[src/rtl/fp_operand_stage.sv]
// Operand decode stage for an FP32 multiplier: decodes each operand pair on entry and
// holds up to two decoded entries in a small FIFO in front of the multiplier.
module fp_operand_stage #(
  parameter bit FTZ = 1'b1
) (
  input  logic        clk,
  input  logic        rst_n,
  input  logic        in_valid,
  output logic        in_ready,
  input  logic [31:0] in_a,
  input  logic [31:0] in_b,
  output logic        out_valid,
  input  logic        out_ready,
  output logic [31:0] out_a,
  output logic [31:0] out_b,
  output logic        out_sign,
  output logic [9:0]  out_exp_sum,
  output logic [23:0] out_man_a,
  output logic [23:0] out_man_b,
  output logic        out_zero,
  output logic        out_inf,
  output logic        out_nan,
  output logic [15:0] accepted_cnt
);

  typedef struct packed {
    logic [31:0] a;
    logic [31:0] b;
    logic        sign;
    logic [9:0]  exp_sum;
    logic [23:0] man_a;
    logic [23:0] man_b;
    logic        zero;
    logic        inf;
    logic        nan;
  } entry_t;

  entry_t      mem_q [2];
  entry_t      mem_d [2];
  entry_t      dec;
  entry_t      head;
  logic [1:0]  count_q, count_d;
  logic        wr_ptr_q, wr_ptr_d;
  logic        rd_ptr_q, rd_ptr_d;
  logic        in_ready_q, in_ready_d;
  logic [15:0] acc_q, acc_d;
  logic        push, pop;

  logic [7:0]  ea, eb;
  logic [22:0] fa, fb;
  logic [9:0]  eva, evb;
  logic        a_zero, b_zero, a_inf, b_inf, a_nan, b_nan;

  // Operand decode at push time; "zero" includes flushed subnormals when FTZ is set.
  always_comb begin
    ea     = in_a[30:23];
    eb     = in_b[30:23];
    fa     = in_a[22:0];
    fb     = in_b[22:0];
    a_zero = (ea == 8'd0) && (FTZ || (fa == 23'd0));
    b_zero = (eb == 8'd0) && (FTZ || (fb == 23'd0));
    a_inf  = (ea == 8'hFF) && (fa == 23'd0);
    b_inf  = (eb == 8'hFF) && (fb == 23'd0);
    a_nan  = (ea == 8'hFF) && (fa != 23'd0);
    b_nan  = (eb == 8'hFF) && (fb != 23'd0);
    eva    = ((ea == 8'd0) && !FTZ) ? 10'd1 : {2'b00, ea};
    evb    = ((eb == 8'd0) && !FTZ) ? 10'd1 : {2'b00, eb};

    dec.a       = in_a;
    dec.b       = in_b;
    dec.sign    = in_a[31] ^ in_b[31];
    dec.exp_sum = eva + evb - 10'd127;
    dec.man_a   = ((ea == 8'd0) && FTZ) ? 24'd0 : {ea != 8'd0, fa};
    dec.man_b   = ((eb == 8'd0) && FTZ) ? 24'd0 : {eb != 8'd0, fb};
    dec.nan     = a_nan || b_nan || (a_inf && b_zero) || (b_inf && a_zero);
    dec.inf     = !dec.nan && (a_inf || b_inf);
    dec.zero    = !dec.nan && !dec.inf && (a_zero || b_zero);
  end

  assign out_valid = (count_q != 2'd0);
  assign in_ready  = in_ready_q;
  assign push      = in_valid && in_ready_q;
  assign pop       = out_valid && out_ready;

  always_comb begin
    mem_d      = mem_q;
    wr_ptr_d   = wr_ptr_q;
    rd_ptr_d   = rd_ptr_q;
    count_d    = count_q;
    acc_d      = acc_q;
    if (push) begin
      mem_d[wr_ptr_q] = dec;
      wr_ptr_d        = ~wr_ptr_q;
      acc_d           = acc_q + 16'd1;
    end
    if (pop) rd_ptr_d = ~rd_ptr_q;
    case ({push, pop})
      2'b10:   count_d = count_q + 2'd1;
      2'b01:   count_d = count_q - 2'd1;
      default: count_d = count_q;
    endcase
    // Registered so in_ready never depends combinationally on out_ready.
    in_ready_d = (count_d != 2'd2);
  end

  always_ff @(posedge clk or negedge rst_n) begin
    if (!rst_n) begin
      mem_q      <= '{default: '0};
      wr_ptr_q   <= 1'b0;
      rd_ptr_q   <= 1'b0;
      count_q    <= 2'd0;
      in_ready_q <= 1'b0;
      acc_q      <= 16'd0;
    end else begin
      mem_q      <= mem_d;
      wr_ptr_q   <= wr_ptr_d;
      rd_ptr_q   <= rd_ptr_d;
      count_q    <= count_d;
      in_ready_q <= in_ready_d;
      acc_q      <= acc_d;
    end
  end

  assign head         = mem_q[rd_ptr_q];
  assign out_a        = head.a;
  assign out_b        = head.b;
  assign out_sign     = head.sign;
  assign out_exp_sum  = head.exp_sum;
  assign out_man_a    = head.man_a;
  assign out_man_b    = head.man_b;
  assign out_zero     = head.zero;
  assign out_inf      = head.inf;
  assign out_nan      = head.nan;
  assign accepted_cnt = acc_q;

endmodule

[config.mk]
export PLATFORM = ihp-sg13g2
export DESIGN_NAME = fp_operand_stage
export DESIGN_NICKNAME = d
export VERILOG_FILES = /design/src/rtl/fp_operand_stage.sv
export SDC_FILE = /design/constraint.sdc
export NUM_CORES = 1
export LEC_CHECK = 0
export BUFFER_PORTS_ARGS = -buffer_cell sg13g2_buf_2
export CORE_ASPECT_RATIO = 0.6
export CORE_MARGIN = 24
export CORE_UTILIZATION = 42
export DETAILED_ROUTE_END_ITERATION = 10
export SLEW_MARGIN = 20
export SYNTH_ARGS = -nofsm -noshare
export SYNTH_HDL_FRONTEND = slang
export SYNTH_SLANG_ARGS = --single-unit
[constraint.sdc]
create_clock -name clk -period 3.3 [get_ports clk]
set_input_delay 0.33 -clock clk [delete_from_list [all_inputs] [get_ports clk]]
set_output_delay 0.33 -clock clk [all_outputs]
set_load 0.01 [all_outputs]
Yosys cells after proc, flatten, opt, wreduce, memory -nomap -nowiden. Cells that the tools add are included.

Latch bits: 0. Bits in read-only memories: 0. Register bits after elaboration: 273. Memory bits (writable): 0. Logic and storage cells: 78. Input port bits: 68. Memories kept: 0.

Shift-type cells: 0. Multiplexer cells: 9. $add $sub $neg: 5. Multipliers: 0. Equal/unequal tests: 5. Bitwise operators: 5. Divide/modulo/power cells: 0. Reductions and logical operators: 28. Order comparisons: 3.

Operators with widths (count): $mux 126 (4); $bwmux 252 (1); $demux 126 s1 (1); $mux 24 (2); $logic_not 23->1 (2); $reduce_bool 23->1 (2); $add 16x1->16 const B (1); $eq 8x8->1 const B (2); $logic_not 8->1 (2); $reduce_bool 8->1 (2); $logic_and 1x1->1 (12); $sub 9x7->10 const B (1); $add 8x8->9 (1); $logic_or 1x1->1 (5); $ge 2x2->1 const B (2); $not 1->2 (2); $pmux 2 s2 (1); $add 2x1->2 const B (1); $eq 2x1->1 const B (1); $eq 2x2->1 const B (1); $logic_not 1->1 (2); $lt 2x1->1 const B (1); $ne 2x2->1 const B (1); $not 1->1 (2); other kinds (3) (3).

Logic depth before layout (Yosys ltp). Gate-level depths: netlist of the first run.

Depth after elaboration: 11. Mapped depth: 10.

Least setup slack after synthesis of the first run. Ideal clock, no wire load.

Kind: in2reg. From: in in_a[28]. To: reg mem_q[59] (netlist name). Slack: 1.844 ns. Path buffers: 2. Stages on the path: 9. Setup time: 0.128 ns. Arrival time: 1.328 ns. Data required time: 3.172 ns. Cell sequence: buf_16 xnor2_1 mux2_1 o21ai_1 a21o_2 buf_8 and4_1 nor4_2 o21ai_1.

Longest elaborated chain between the ends: 3.

RTL lines: start, declared (line 10) `input logic [31:0] in_a,`; $add 8x8->9 (line 72) `dec.exp_sum = eva + evb - 10'd127;`; $sub 9x7->10 (line 72); $bwmux 252 (line 92) `mem_d[wr_ptr_q] = dec;`; end signal, assigned (line 115) `mem_q <= mem_d;`; end, declared (line 38) `entry_t mem_q [2];`.

No other way between the ends. A chain may end at the register's enable or synchronous reset.

Final worst setup path of the first run.
From: reg rd_ptr_q. To: out out_b[26].

Longest elaborated chain between the ends: 4.

RTL lines: start, declared (line 44) `logic rd_ptr_q, rd_ptr_d;`; start signal, assigned (line 117) `rd_ptr_q <= rd_ptr_d;`; $not 1->2 (not written as such) (line 124) `assign head = mem_q[rd_ptr_q];`; $mux 126 (not written as such) (3 in series) (line 124); end, declared (line 15) `output logic [31:0] out_b,`.

No other way between the ends. The select of a mux whose other input is x is not followed.

==> results.ini, run 1 <==
[clock_tree]
insertion_delay_ps = 270
cts_root_buffer = buf_16
cts_sinks = 273
cts_repair_resize_count = 0
cts.repair_timing.setup_buffer_count = 0
cts_max_path_buffers = 3
cts_h_tree_depth = 3
tritoncts_buffer_count = 44
clock_tree_from_tritoncts = built
clk_pin_slew_ps = 30
cts_hold_repair.buffers = 0

[grt]
globalRoutemetal3Util_pct = 14.16
grt.metal4_usage_pct = 0
wire_length_of_the_first_global_routing_pass_microns = 72450
antenna_found_initial = 0
grt.overflow.total = 0
largest_net_degree_at_the_start_of_global_routing = 9
grt_pass1_vias = 9747
grt.metal2_usage_pct = 17.48
track_usage_pct = 7.833
busiest_layer = Metal2

[die]
design.portCount = 212
row_count = 47
tap_cells = 0
fp.dieW_microns = 348.9
design.die.area_sq_mm = 0.07975
die_h_microns = 228.6
core_area_sq_mm = 0.05338
start_util_pct = 42.75

[setup_path]
r2r_cells = 6
crit-reg2reg-launch = in_ready
timing.rr.end = mem_q[113]
timing.critical_path.from = rd_ptr_q
timing_worst_setup_path_type = reg2out
worst_ep_arrival_time_ps = 1670
end_kind = output pin
critPathRequiredTime_ps = 2970
reg2reg_setup_slack_ps = 1700
worstSetupStartpointType = flop
worstPathMaxFanout = 8
critPathCapture = out_b[26]

[sta]
grt_setup_unrepaired = no
period_needed_ps = 2004
finalHoldViolCount = 0
max_fanout_violation_count = 0
drv_slew = 0
finClkSkew_ps = 3.076
max-slew-margin-rel_pct = 77.94
fmax_mhz = 499.1
timing_worst_slew_pin_value_ps = 553.2
final-setup-viol-count = 0
setup_tns_ps = 0
timing.final.crit_share_pct = 60.71

[cells_and_area]
antenna-diode-count = 0
layout-drive-gt1-share_pct = 19.64
fin_util_pct = 51.08
fin_nets = 1448
finalInstanceArea_sq_mm = 0.02727
syn_to_final_growth_pct = 19.50

[pwr]
totalPowerFinal_mw = 14.17
power_density_mw_per_mm2 = 519.6
vdd_ir_drop_max_uv = 9560
leakage_nw = 1848

[logic_synthesis]
synthesis.instances = 1062
netlist_area_sq_mm = 0.02282
yosysSeqAreaShare_pct = 58.61
ys.warnings.count = 1
synth_top_area_share_pct = 58.61
yosys.area.top_type = dfrbpq_1
mappedNetlistNets = 1130
synthesis.area_per_instance_sq_um = 21.49
synth.lib_cells_used.distinct = 35
synth_ff_type = dfrbpq_1
ys_seq_elements = 273
netlist_top_cells_area = dfrbpq_1 (59%), mux2_1 (20%), nand2_1 (6.0%), o21ai_1 (5.3%), buf_1 (1.9%)

[drt]
drc = 0
detailroute.via_count = 8715
routed_via_density = 6.292
routedWlPerCell_microns = 34.68
drt_iter0_drc = 343
final_antenna_net_count = 0
drt-pass1-iter-count = 4
drt-total-wl_microns = 48030

[placement]
place.port_buffers = 211
gp_congestion = 0.5385
hpwlAfterDp_microns = 37320
detailed_place.area_sq_mm = 0.02500

[status]
outcome = complete, no violations

[min_path]
min_path_type = in2reg

[job]
cap_violations = 0

-- state kept, by name, indices dropped and copies added, names as in the netlist --
register	cells
mem_q	252
wr_ptr_q	1
accepted_cnt	16
count_q	2
in_ready	1
rd_ptr_q	1
-- where the power goes --
group / switching, mW / internal [mW]
clock: 1.06 / 2.20
sequential: 0.495 / 6.52
combinational: 1.81 / 2.09
total: 3.36 / 10.8
-- layout make-up --
cell class	count	area [sq um]
clock inverter	1	5.443
clock buffer	50	2268
timing repair buffer	353	2954
multi-input combinational	703	8642
fill	2852	26110
sequential	273	13370
inverter	5	27.22
-- cells in the final DEF, fill, tap and decap left out, types with 2 or more instances in the layout --
master / Yosys / final
nor2_1: 15 / 15
nand4_1: 10 / 10
inv_1: 5 / 6
a21o_1: 3 / 3
buf_1: 59 / 140
buf_16: 1 / 50
a21oi_2: 2 / 2
and4_1: 4 / 4
buf_2: 12 / 212
xor2_1: 14 / 14
nor4_1: 15 / 15
nor2_2: 2 / 2
o21ai_1: 134 / 134
dfrbpq_1: 273 / 273
nand2_1: 190 / 190
a22oi_1: 3 / 3
a21oi_1: 6 / 6
xnor2_1: 22 / 22
mux2_2: 2 / 2
nor2b_1: 2 / 2
and2_1: 4 / 4
nor3_1: 4 / 4
mux2_1: 251 / 251
nand3_1: 10 / 10
or2_1: 2 / 2
-- cells by family after synthesis --
kind of cell    after synthesis  share of synthesized area, %
compound gates              150                         6.130
flops                       273                         58.61
buf+inv                      86                         3.522
simple gates                264                         9.319
xor+xnor                     36                         2.290
mux                         253                         20.13
-- Yosys cell counts (all sizes together), types with 2 or more instances --
library cell,count
nor2,17
a21oi,8
nand4,10
mux2,253
a22oi,3
a21o,4
nor4,16
xnor2,22
nor3,5
and4,4
and2,4
nor2b,2
xor2,14
dfrbpq,273
nand3,10
buf,81
inv,5
or2,2
nand2,190
o21ai,134
-- per-stage QoR --
stage / hold slack [ps] / worst slack [ps] / std cells
after floorplan: 262.2 / 1844 / 1062
after global placement: 268.4 / 1352 / 1334
after detailed placement: 276.2 / 1269 / 1334
after CTS: 239.1 / 1183 / 1385
after global routing: 250.7 / 1090 / 1385
final: 278.6 / 1296 / 1385
-- layer usage --
metal | share of wire, % | routed length [microns]
Metal2 | 49 | 23750
Metal3 | 50 | 23790
Metal5 | 0 | 0
Metal4 | 1.0 | 498
-- worst min-delay path by stage --
stage / startpoint / endpoint / slack [ps] / cells past startpoint
global route: in_b[20] / mem_q[208] / 250 / 2
floorplan: mem_q[129] / mem_q[129] / 260 / 2
global placement: accepted_cnt[15] / accepted_cnt[15] / 270 / 1
finish: in_a[4] / mem_q[157] / 280 / 3
CTS: in_b[6] / mem_q[194] / 240 / 2
detailed placement: mem_q[150] / mem_q[150] / 280 / 2
-- critical path, stage by stage (launching register included) --
cell      delay, ps
dfrbpq_1        250
buf_1           270
buf_1           260
buf_1           280
mux2_1          240
buf_2           100
Note: power is estimated with default switching activity, not from simulation.
==> run 2, diff against run 1 <==
clock period = 2 ns   (was 3.3 ns; I/O delays follow)
==> run 2 against run 1 <==
  * Combinational power is 69% higher
  * Flip-flop and latch count stayed put
  * Register-to-register slack worse by 1200 ps
  * Non-clock buffer count is 22 higher
  * Power is 66% higher
  * Final cell count is 1.6% higher
  * First-iteration DRC count is 14% lower
  * Die area stayed put
  * Worst setup slack worse by 870 ps
  * Critical path depth stayed put
  * Via count is 0.73% higher
  * Sequential power is 65% higher
==> results.ini, run 2 (synthesis results as in run 1) <==
[setup_path]
cp_cell_sequence = buf_8, buf_1, buf_1, mux2_1, buf_2
worstPathMaxFanout = 8
worst_path_max_delay_cell = dfrbpq_1
worstSetupStartpointType = flop
reg2reg_setup_slack_ps = 550
worst_path_dominant_cell_family = buffers and inverters
critPathRequiredTime_ps = 1800
end_kind = output pin
cpMostUsedCell = buf_1
max_stage_delay_ps = 230
timing_worst_setup_path_type = reg2out
worst_ep_arrival_time_ps = 1370
crit-reg2reg-launch = in_ready
timing.critical_path.from = rd_ptr_q
buffers_plus_inverters_on_the_worst_setup_path = 4
r2r_cells = 5
worstSetupPathDepth = 5
timing.rr.end = mem_q[222]

[sta]
grt_setup_unrepaired = no
drv_slew = 0
max_fanout_violation_count = 0
fmax_mhz = 635.5
finClkSkew_ps = 5.490
final_ws_setup_ps = 426.5
finalHoldViolCount = 0
period_needed_ps = 1574
final-setup-viol-count = 0
timing_worst_slew_pin_value_ps = 362.1
timing.final.crit_share_pct = 78.68
max-slew-margin-rel_pct = 85.56
setup_tns_ps = 0

[clock_tree]
cts_max_path_buffers = 3
cts_h_tree_depth = 3
tritoncts_buffer_count = 44
cts_hold_repair.buffers = 0
insertion_delay_ps = 270
clock_tree_from_tritoncts = built
cts.repair_timing.setup_buffer_count = 0
cts_repair_resize_count = 0
clk_pin_slew_ps = 30
cts_sinks = 273
cts_root_buffer = buf_16

[cells_and_area]
post_layout_nonfiller_instances = 1407
layout.cells.most_common = dfrbpq_1
syn_to_final_growth_pct = 20.78
antenna-diode-count = 0
most-common-layout-cells = dfrbpq_1 (273), mux2_1 (251), buf_2 (223)
fillCellCount = 2879
largest_register = mem_q
layout-drive-gt1-share_pct = 20.68
fin_nets = 1470
largest_register_ff_count = 252

[min_path]
hold_end = mem_q[196]
origin_of_the_worst_min_delay_path = in_b[8]
min_path_cells = 2
min_path_type = in2reg

[die]
core_area_sq_mm = 0.05338
die_h_microns = 228.6
fp.dieW_microns = 348.9
design.die.area_sq_mm = 0.07975
tap_cells = 0
design.portCount = 212
row_count = 47
start_util_pct = 42.75

[placement]
dp.cells = 1356
gp_congestion = 0.5340
place.port_buffers = 211
hpwlAfterDp_microns = 37380
pre_cts_slack_ps = 328.1

[drt]
routedWlPerCell_microns = 33.96
routed_via_density = 6.240
route.metal4.wl_microns = 460
drc = 0
detailroute.via_count = 8779
drt-pass1-iter-count = 6
drt_iter0_drc = 295
final_antenna_net_count = 0
wl_metal3_microns = 23550
wirelength_metal2_microns = 23770
drt-total-wl_microns = 47780

[grt]
largest_net_degree_at_the_start_of_global_routing = 9
grt_pass1_vias = 9726
wire_length_of_the_first_global_routing_pass_microns = 71810
antenna_found_initial = 0
track_usage_pct = 7.751
grt.overflow.total = 0

[status]
outcome = complete, no violations

[pwr]
totalPowerFinal_mw = 23.49
power_density_mw_per_mm2 = 852.1
leakage_nw = 1829
vdd_ir_drop_max_uv = 9165

[job]
cap_violations = 0

## run 2: cell count changes in the layout (fill, tap and decap cells not counted)
| cell | before | now |
|---|---|---|
| buf_1 | 140 | 143 |
| buf_2 | 212 | 223 |
| buf_4 | 1 | 3 |
| buf_8 | 0 | 6 |
## run 2: worst max-delay path by stage
stage / endpoint
floorplan: mem_q[59]
global placement: mem_q[2]
detailed placement: mem_q[128]
CTS: out_man_b[19]
global route: out_man_b[19]
finish: out_man_a[2]
## run 2: layout make-up
cell class | count | area [sq um] | area share (%)
clock buffers | 50 | 2268 | 8.229
clock inverters | 1 | 5.443 | 0.01975
inverters | 5 | 27.22 | 0.09874
multi-input cells | 703 | 8642 | 31.35
flip-flops and latches | 273 | 13370 | 48.52
repair buffers | 375 | 3246 | 11.78
## run 2: metal layers
metal | up-vias | global-route usage [%] | part of all wire (%)
Metal5 | - | 0 | 0
Metal4 | 0 | 0 | 0.96
Metal1 | 4589 | - | -
Metal3 | 56 | 13.95 | 49
Metal2 | 4134 | 17.37 | 50
## run 2: power breakdown
part	switching (mW)	total (mW)	internal, mW
combinational	3.02	6.57	3.55
clock	1.72	5.36	3.63
sequential	0.800	11.6	10.8
## run 2: per-stage QoR
| step | utilization (%) | hold WS [ps] | instance area, sq um |
|---|---|---|---|
| 6_report | 51.63 | 151.3 | 27560 |
| 5_1_grt | 51.63 | 99.82 | 27560 |
| 4_1_cts | 51.63 | 108.2 | 27560 |
| 3_5_place_dp | 47.37 | 275.8 | 25290 |
| 3_3_place_gp | 47.37 | 271.4 | 25290 |
| 2_1_floorplan | - | 262.2 | 22820 |
==> run 3, diff against run 2 <==
PLACE_DENSITY = 0.66   (was unset)
clock period = 1.4 ns   (was 2 ns; I/O delays follow)
==> run 3 against run 2 <==
  * Die area unchanged
  * Global-route usage is 0.11 points higher
  * Sequential power is 42% higher
  * Register-to-register slack got worse by 390 ps
  * Core utilization increased by 1.1 points
  * Final cell count is 3.3% higher
  * Worst setup slack worse by 320 ps
  * Critical path type unchanged
  * Via count grew 2.0%
  * Routed wire length grew 0.90%
  * Clock skew rose by 0.59 ps
  * Largest power group unchanged
  * Cell area grew 2.2%
  * Highest routed layer unchanged
  * First-iteration DRC count grew 1.7%
  * Largest cell class unchanged
==> results.ini, run 3 (synthesis results as in run 1) <==
[pwr]
proportion_of_power_drawn_by_the_clock_network_pct = 22.6
power_density_mw_per_mm2 = 1200
relative_contribution_of_sequential_cells_to_total_power_pct = 48.8
p_comb_share_pct = 28.6
power.net_switching_mw = 7.944
switching_share_pct = 23.51
leakage_nw = 1803
internal_power_mw = 25.85
vdd_ir_drop_max_uv = 26700

[status]
outcome = complete, no violations

[die]
row_count = 47
design.portCount = 212
tap_cells = 0
design.die.area_sq_mm = 0.07975
core_area_sq_mm = 0.05338
fp.dieW_microns = 348.9
die_h_microns = 228.6
start_util_pct = 42.75

[placement]
gp_congestion = 0.5421
place.port_buffers = 211
detailed_place.area_sq_mm = 0.02584
hpwlAfterDp_microns = 37890
pre_cts_slack_ps = -320.8

[setup_path]
cp_cell_sequence = buf_8, buf_4, buf_2, mux2_1, buf_2
cpMostUsedCell = buf_2
end_kind = output pin
timing.rr.end = mem_q[242]
max_stage_delay_ps = 200
worst_path_max_delay_cell = dfrbpq_1
worst_path_dominant_cell_family = buffers and inverters
timing.critical_path.from = rd_ptr_q
r2r_cells = 7
worst_ep_arrival_time_ps = 1150
timing_worst_setup_path_type = reg2out
crit-reg2reg-launch = in_ready
critPathRequiredTime_ps = 1260
worstSetupStartpointType = flop
buffers_plus_inverters_on_the_worst_setup_path = 4
worstSetupPathDepth = 5
worstPathMaxFanout = 7
critPathCapture = out_exp_sum[4]
reg2reg_setup_slack_ps = 160

[sta]
finalHoldViolCount = 0
fmax_mhz = 772.7
setup_tns_ps = 0
final-setup-viol-count = 0
finClkSkew_ps = 6.083
final_ws_setup_ps = 105.9
timing_worst_slew_pin_value_ps = 344.6
max-slew-margin-rel_pct = 86.26
max_fanout_violation_count = 0
grt_setup_unrepaired = no
drv_slew = 0
timing.final.crit_share_pct = 92.44
period_needed_ps = 1294

[drt]
drt_iter0_drc = 300
detailroute.via_count = 8952
routedWlPerCell_microns = 33.15
final_antenna_net_count = 0
routed_via_density = 6.157
drc = 0
drt-total-wl_microns = 48210
drt-pass1-iter-count = 4

[min_path]
min_path_type = in2reg

[cells_and_area]
largest_register_ff_count = 252
fin_nets = 1517
most-common-layout-cells = dfrbpq_1 (273), buf_2 (259), mux2_1 (251)
largest_register = mem_q
finalInstanceArea_sq_mm = 0.02817
layout-drive-gt1-share_pct = 23.87
syn_to_final_growth_pct = 23.43
layout.cells.most_common = dfrbpq_1
antenna-diode-count = 0
fin_util_pct = 52.76

[grt]
antenna_found_initial = 0
grt_pass1_vias = 10080
grt.overflow.total = 0
track_usage_pct = 7.858
wire_length_of_the_first_global_routing_pass_microns = 72910
largest_net_degree_at_the_start_of_global_routing = 9

[clock_tree]
clock_tree_from_tritoncts = built
tritoncts_buffer_count = 44
cts_sinks = 273
cts.repair_timing.setup_buffer_count = 0
insertion_delay_ps = 270
cts_hold_repair.buffers = 0
cts_max_path_buffers = 3
cts_root_buffer = buf_16
clk_pin_slew_ps = 20
cts_h_tree_depth = 3

[job]
cap_violations = 0

## run 3: cell types whose count changed in the layout (fill, tap and decap cells not counted), sizes merged
cell,before,now
buf,425,472
## run 3: worst min-delay path by stage
| stage | from | end | slack (ps) | cells past startpoint |
|---|---|---|---|---|
| after global routing | in_b[31] | mem_q[93] | 50 | 2 |
| after detailed placement | accepted_cnt[15] | accepted_cnt[15] | 280 | 1 |
| after global placement | accepted_cnt[15] | accepted_cnt[15] | 270 | 1 |
| after floorplan | rst_n | accepted_cnt[0] | 240 | 0 |
| after CTS | in_b[31] | mem_q[219] | 40 | 2 |
| final | in_a[14] | mem_q[234] | 90 | 2 |
## run 3: per-layer routing
| metal | wire length [microns] | up-vias | GRT usage, % |
|---|---|---|---|
| Metal5 | 0 | - | 0 |
| Metal4 | 280 | 0 | 0 |
| Metal3 | 23660 | 52 | 14.21 |
| Metal2 | 24270 | 4217 | 17.53 |
| Metal1 | - | 4683 | - |
## run 3: worst register-to-register path: cells and delay by family, from the launching register on
family / cells / stage delay [ps]
buf+inv: 4 / 540
flops: 1 / 170
mux: 1 / 220
simple gates: 2 / 190
## run 3: cell type report
class                      instances  area [sq um]
timing repair buffer             422          3828
multi-input combinational        703          8664
clock buffer                      50          2268
inverter                           5         27.22
fill                            2819         25220
sequential                       273         13370
clock inverter                     1         5.443
## run 3: what timing repair did
item	CTS	global route
hold endpoints to repair	0	0
gates resized for setup	2	9
setup endpoints to repair	5	37
## run 3: power by group through the flow
stage | combinational, mW | sequential (mW) | clock, mW
global placement | 9.72 | 16.5 | 0
detailed placement | 9.79 | 16.6 | 0
CTS | 9.88 | 16.5 | 7.72
global route | 10.6 | 16.8 | 8.00
floorplan | 5.80 | 16.2 | 0
finish | 9.65 | 16.5 | 7.64
## run 3: per-stage QoR
step / hold slack, ps / std cells / total power [mW]
4_1_cts: 36.02 / 1454 / 34.12
2_1_floorplan: 237.0 / 1062 / 22.03
5_1_grt: 52.53 / 1454 / 35.41
3_5_place_dp: 275.3 / 1403 / 26.38
3_3_place_gp: 271.7 / 1403 / 26.24
6_report: 87.85 / 1454 / 33.79
